$ cat src/rtl/mont_r2_precompute.sv
// Computes R^2 mod m (R = 2^K_BITS) for an odd modulus by 2*K_BITS modular doublings of 1.
// Start/done handshake matches the Montgomery multiplier so one controller can drive both.
module mont_r2_precompute #(
    parameter int K_BITS = 256
) (
    input  logic              i_Clk,
    input  logic              i_Rst,
    input  logic              i_Start,
    input  logic [K_BITS-1:0] i_m,
    output logic [K_BITS-1:0] o_R2,
    output logic              o_Err,
    output logic              o_Done
);

    localparam int CNT_W = $clog2(2 * K_BITS) + 1;
    localparam logic [CNT_W-1:0] CNT_LAST = CNT_W'(2 * K_BITS - 1);
    localparam logic [K_BITS-1:0] M_ONE = {{(K_BITS - 1){1'b0}}, 1'b1};

    localparam logic [1:0] ST_IDLE    = 2'd0;
    localparam logic [1:0] ST_INIT    = 2'd1;
    localparam logic [1:0] ST_COMPUTE = 2'd2;
    localparam logic [1:0] ST_DONE    = 2'd3;

    logic [1:0]        state_q,   state_d;
    logic [CNT_W-1:0]  counter_q, counter_d;
    logic [K_BITS-1:0] x_q,       x_d;
    logic [K_BITS-1:0] m_reg_q,   m_reg_d;
    logic [K_BITS-1:0] r2_q,      r2_d;
    logic              err_q,     err_d;

    logic              dbl_ge_m;
    logic [K_BITS-1:0] x_shl;
    logic [K_BITS-1:0] x_red;

    // Because x < m, 2x < 2m and a single conditional subtract reduces it.
    // The wide compare uses x's top bit; the subtract can then run at K_BITS
    // since the true difference is below m and fits.
    always_comb begin
        dbl_ge_m = {x_q, 1'b0} >= {1'b0, m_reg_q};
        x_shl    = {x_q[K_BITS-2:0], 1'b0};
        x_red    = dbl_ge_m ? (x_shl - m_reg_q) : x_shl;
    end

    always_comb begin
        state_d   = state_q;
        counter_d = counter_q;
        x_d       = x_q;
        m_reg_d   = m_reg_q;
        r2_d      = r2_q;
        err_d     = err_q;

        case (state_q)
            ST_IDLE: begin
                if (i_Start) begin
                    state_d = ST_INIT;
                end
            end
            ST_INIT: begin
                m_reg_d   = i_m;
                x_d       = M_ONE;
                counter_d = '0;
                if (!i_m[0] || (i_m == M_ONE)) begin
                    r2_d    = '0;
                    err_d   = 1'b1;
                    state_d = ST_DONE;
                end else begin
                    err_d   = 1'b0;
                    state_d = ST_COMPUTE;
                end
            end
            ST_COMPUTE: begin
                x_d = x_red;
                if (counter_q == CNT_LAST) begin
                    r2_d    = x_red;
                    state_d = ST_DONE;
                end else begin
                    counter_d = counter_q + CNT_W'(1);
                end
            end
            ST_DONE: begin
                if (!i_Start) begin
                    state_d = ST_IDLE;
                end
            end
            default: begin
                state_d = ST_IDLE;
            end
        endcase
    end

    always_ff @(posedge i_Clk or posedge i_Rst) begin
        if (i_Rst) begin
            state_q   <= ST_IDLE;
            counter_q <= '0;
            x_q       <= '0;
            m_reg_q   <= '0;
            r2_q      <= '0;
            err_q     <= 1'b0;
        end else begin
            state_q   <= state_d;
            counter_q <= counter_d;
            x_q       <= x_d;
            m_reg_q   <= m_reg_d;
            r2_q      <= r2_d;
            err_q     <= err_d;
        end
    end

    assign o_R2   = r2_q;
    assign o_Err  = err_q;
    assign o_Done = (state_q == ST_DONE);

endmodule

$ cat config.mk
export PLATFORM = asap7
export DESIGN_NAME = mont_r2_precompute
export DESIGN_NICKNAME = d
export VERILOG_FILES = /design/src/rtl/mont_r2_precompute.sv
export SDC_FILE = /design/constraint.sdc
export NUM_CORES = 2
export LEC_CHECK = 0
export ABC_AREA = 1
export BUFFER_PORTS_ARGS = -buffer_cell BUFx4_ASAP7_75t_R
export CAP_MARGIN = 0
export CORE_UTILIZATION = 62
export CORNER = WC
export CTS_BUF_LIST = BUFx2_ASAP7_75t_R
export CTS_CLUSTER_DIAMETER = 30
export DETAILED_ROUTE_END_ITERATION = 10
export PLACE_DENSITY = 0.93
export SYNTH_ARGS = -nofsm -noshare
export SYNTH_HDL_FRONTEND = slang
export SYNTH_SLANG_ARGS = --single-unit
export TNS_END_PERCENT = 10
$ cat constraint.sdc
# times in ps, capacitances in fF
create_clock -name i_Clk -period 6770 [get_ports i_Clk]
set_input_delay 0 -clock i_Clk [delete_from_list [all_inputs] [get_ports i_Clk]]
set_output_delay 0 -clock i_Clk [all_outputs]
set_load 10 [all_outputs]
# Word-level counts from Yosys, hierarchy flattened
# Cells that the tools add are included.
# Widths: inputs -> output; s select.
classes:
  eq_ne: 10
  magnitude_cmp: 1
  n_reduce_logical: 7
  add_sub_neg: 2
  n_mux: 13
op_table:
  columns: ["cell", "n"]
  rows:
  - ["$pmux 256 s2", 2]
  - ["$mux 256", 3]
  - ["$ge 257x256->1", 1]
  - ["$eq 256x1->1 const B", 1]
  - ["$sub 256x256->256", 1]
  - ["$pmux 10 s2", 1]
  - ["$add 10x1->10 const B", 1]
  - ["$eq 10x9->1 const B", 1]
  - ["$mux 10", 1]
  - ["$ne 2x2->1 const B", 5]
  - ["$pmux 2 s4", 1]
  - ["$mux 2", 3]
  - ["$reduce_and 3->1", 2]
  - ["$eq 2x2->1 const B", 2]
  - ["$eq 2x1->1 const B", 1]
  - ["$logic_not 2->1", 1]
  - ["$mux 1", 2]
  - ["$reduce_and 2->1", 1]
  - ["$reduce_bool 2->1", 1]
  - ["$logic_not 1->1", 1]
  - ["$logic_or 1x1->1", 1]
totals:
  out_inout_bits: 258
  inputBits: 259
  reg_bits: 781
  word_cells: 39

# Depth between registers and ports, before layout
logic_depth:
  depth_word: 4
  depth_mapped: 19

# Least setup slack after synthesis
# Ideal clock, no wire load.
synth_path:
  path_type: "register -> register"
  from: "reg x_q[95]"
  to: "reg r2_q[128] (netlist: o_R2[128])"
  arrival_time_ps: 678.5
  period_less_slack_ps: 717.0
  required_ps: 6731.5
  setup_ps: 38.5
  setup_slack_ps: 6053.0
  stages_incl_launch_ff: 19
  path_buffers: 2
  cell_sequence: "DFFASRHQNx1 -> XNOR2x2 -> NAND2x2 -> INVx2 -> NAND2x1 -> NOR2x2 -> NAND2x2 -> NOR2x2 -> NAND2x2 -> NOR2x2 -> INVx2 -> AOI21x1 -> OAI21x1 -> NAND2x2 -> BUFx12f -> BUFx6f -> AOI21x1 -> NAND2x1 -> AOI21x1"
synth_via:
  elab_chain_cells: 4
  word_cells_on_any_way: 5
synth_rtl:
  columns: ["item", "line", "rtl"]
  rows:
  - ["from (decl)", "26", "logic [K_BITS-1:0] x_q, x_d;"]
  - ["from (signal assigned)", "95", "x_q <= '0;"]
  - ["from (signal assigned)", "102", "x_q <= x_d;"]
  - ["$sub 256x256->256 or $ge 257x256->1 (tied branches)", "41, 39", null]
  - ["$mux 256 (*)", "41", "x_red = dbl_ge_m ? (x_shl - m_reg_q) : x_shl;"]
  - ["$mux 256 (*)", "73", "if (counter_q == CNT_LAST) begin"]
  - ["$pmux 256 s2 (*)", "52", "case (state_q)"]
  - ["to (signal assigned)", "104", "r2_q <= r2_d;"]
  - ["to (decl)", "28", "logic [K_BITS-1:0] r2_q, r2_d;"]
# Every way passes the cells marked *; elsewhere a longest branch is shown, timed or not. The select of a mux whose other input is x is not followed.
# A chain may end at the register's enable or synchronous reset.

# Worst setup path after layout
layout_path:
  from: "reg state_q[0]"
  to: "reg r2_q[225] (netlist: o_R2[225])"
layout_via:
  elab_chain_cells: 3
  word_cells_on_any_way: 7
layout_rtl:
  columns: ["item", "line", "rtl"]
  rows:
  - ["from (decl)", "24", "logic [1:0] state_q, state_d;"]
  - ["from (signal assigned)", "100", "state_q <= state_d;"]
  - ["$eq 2x1->1 or $eq 2x2->1 (tied branches)", "52", null]
  - ["$ne 2x2->1 (no line) or $reduce_bool 2->1 (tied branches)", null, null]
  - ["$reduce_and 3->1 (no line)", null, null]
# Parallel ways exist; a longest one is shown, timed or not.

==> results_dict.tcl <==
set metrics [dict create \
    maxSlewViolCount 0 \
    max-cap-violations 0 \
    hold_path_class "in2reg" \
    drc 0 \
    drt_wl_total_um 48200 \
    rows 159 \
    num_io_pins 517 \
    ys_seq_area_share_pct 25.6 \
    synthFlopType "DFFASRHQNx1" \
    multiInputGateArea_sq_um 761 \
    top_usage_layer "M3" \
    clk-insertion-delay-late_ps 280 \
    grt_max_degree 73 \
    clock_path_buffers 3 \
    track_usage_pct 25.7 \
    critPathLaunch "state_q[0]" \
    layout-drive-gt1-share_pct 32.0 \
    clock-skew-final_ps 47.3 \
    wire_per_inst_um 3.44 \
    synth.top_cells.by_count "1718 x NOR2x1, 1571 x INVx1, 1537 x AOI21x1" \
    synth.distinct_cells 40 \
    fin_hold_ws_ps 23.5 \
    worst-setup-path-type "reg2reg" \
    cp_slowest_cell "DFFASRHQNx1" \
    synth_top_cell_by_area "DFFASRHQNx1" \
    port_buffers 516 \
    relSlewSlack_pct 4.64 \
    die-width_um 45.2 \
    rr_startpoint "state_q[0]" \
    path_cells "INVx1 > NOR2x1 > BUFx2 > AND3x1 > INVx1 > OAI21x1 > BUFx6f > BUFx6f > BUFx5 > BUFx5 > BUFx2 > NOR2x1 > AOI21x1" \
    clk_pin_slew_worst_paths_ps 60 \
    cts_buffers 145 \
    hpwl_um 29100 \
    status "complete, no violations" \
    ys.warnings.count 1 \
    synthTopCellsByArea "DFFASRHQNx1 26%, AOI21x1 15%, OAI21x1 13%, NOR2x1 13%, NAND2x1 8.2%" \
    htree_levels 4 \
    place_congestion 0.820 \
    layout.nets 13779 \
    cp_top_family "buffers and inverters" \
    synth-seq-cells 781 \
    m2_usage_pct 43.3 \
    dpl.cell_count 11237 \
    start_util_pct 62.5 \
    synthCells 9872 \
    cts-root-buf "BUFx2" \
    drt_iter0_drc 2770 \
    cp.buffers_inverters 8 \
    finalCritPeriodShare_pct 21.6 \
    synth_area_sq_um 1160 \
    rsz0062_at_grt "no" \
    num_vias 118708 \
    n_antenna_cell 0 \
    cp-start-kind "flop" \
    cts_tree "done" \
    min_from "i_m[36]" \
    die_h_um 45.2 \
    area_delta_synth_final_pct 23.8 \
    synth_top_area_share_pct 25.6 \
    grt_pass1_vias 101575 \
    cp-end-kind "flop" \
    ff_latch_area_sq_um 296 \
    tightest_slew_ps 305 \
    fmax_mhz 684 \
    required_ps 6978 \
    arrival_ps 1671 \
    worstPathMaxFanout 66 \
    min_period_ps 1463 \
    grt_use_m4_pct 11.5 \
    finalNonFillerCells 14013 \
    gr-total-overflow 0 \
    syn_area_per_cell_sq_um 0.117 \
    grt_use_m3_pct 52.4 \
    ant_nets 0 \
    synth.most_common_cell "NOR2x1" \
    fillers 6529 \
    slowest_delay_ps 196 \
    hold_violations 0 \
    tns_ps 0 \
    die_area_sq_um 2040 \
    dr.pass1.iters 6 \
    viasPerCell 8.47 \
    setup_viol 0 \
    cts_sinks 781 \
    grt_pass1_wl_um 63500 \
    core_area_sq_um 1850 \
    async_flop_share_pct 100 \
]
==> cell type report <==
class / instances / area share [%]
timing repair buffer: 3106 / 17.0
clock buffer: 188 / 0.956
clock inverter: 55 / 0.243
multi-input combinational: 7126 / 53.1
tie: 781 / 2.38
tap: 398 / 0.810
sequential: 781 / 20.7
inverter: 1578 / 4.83
==> worst paths after layout <==
check                                    end  slack [ps]  cells after the start
worst min-delay path             m_reg_q[36]          23                     11
max in group asynchronous          o_R2[231]        6130                     15
worst max-delay path               o_R2[225]        5307                     13
worst max register to register     o_R2[225]        5307                     13
min in group asynchronous           x_q[130]          57                     12
worst min register to register  counter_q[5]          85                      1
==> layout by cell type, fill, tap and decap left out, types with 13 or more instances in the layout <==
| master | netlist | routed |
|---|---|---|
| XOR2x2 | 434 | 434 |
| OA21x2 | 46 | 46 |
| XNOR2x2 | 178 | 178 |
| NOR2x2 | 17 | 18 |
| NAND2x2 | 32 | 32 |
| OAI21x1 | 1318 | 1318 |
| AO21x1 | 294 | 294 |
| BUFx5 | 0 | 29 |
| AND5x1 | 16 | 16 |
| INVx1 | 1571 | 1568 |
| DFFASRHQNx1 | 781 | 781 |
| AND2x2 | 264 | 264 |
| NAND2x1 | 1089 | 1089 |
| AOI21x1 | 1537 | 1537 |
| INVx2 | 7 | 50 |
| NOR2x1 | 1718 | 1717 |
| NOR3x1 | 20 | 20 |
| BUFx2 | 265 | 2726 |
| AND3x1 | 57 | 57 |
| OR5x1 | 13 | 13 |
| BUFx4 | 1 | 516 |
| TIEHIx1 | 1 | 781 |
| NAND3x1 | 18 | 18 |
==> state kept, by name, summed over array words and instances, names as in the netlist <==
signal and count:
state_q 2, counter_q 10, x_q 256, o_R2 256, o_Err 1, m_reg_q 256
==> repair_timing <==
item	in CTS	in global routing
hold buffers	2299	234
hold endpoints to repair	564	203
setup buffers	0	0
==> worst min-delay path, cell delays in order <==
cell and delay, ps:
BUFx2 20, BUFx2 24, BUFx2 26, BUFx4 33, BUFx2 25, BUFx2 26
BUFx2 26, AO21x1 29, BUFx2 27, BUFx2 24, BUFx2 26
==> metrics by stage <==
stage	instance area (sq um)	worst slack, ps	util [%]
finish	1430	5307	77.4
global route	1430	5326	77.4
CTS	1420	5415	76.5
detailed placement	1230	5432	66.5
global placement	1230	5441	66.5
floorplan	1190	2917	-
==> routing by layer <==
layer | share of wire [%] | wire, um
M6 | 0.79 | 382
M4 | 17 | 8370
M5 | 13 | 6220
M7 | 1.0 | 489
M3 | 47 | 22600
M2 | 21 | 10100
==> cells by family after synthesis <==
| logic type | Yosys count | share of synthesized area (%) |
|---|---|---|
| xor+xnor | 622 | 8.63 |
| flops | 781 | 25.6 |
| buf+inv | 1964 | 8.70 |
| compound gates | 3218 | 31.7 |
| simple gates | 3281 | 25.4 |
| fa+ha+maj | 5 | 0.0630 |
| other cells | 1 | 0.00378 |
Power is left out: the tool's default activity adds up to more than one toggle a clock period on the data nets, which glitch-free logic cannot reach.
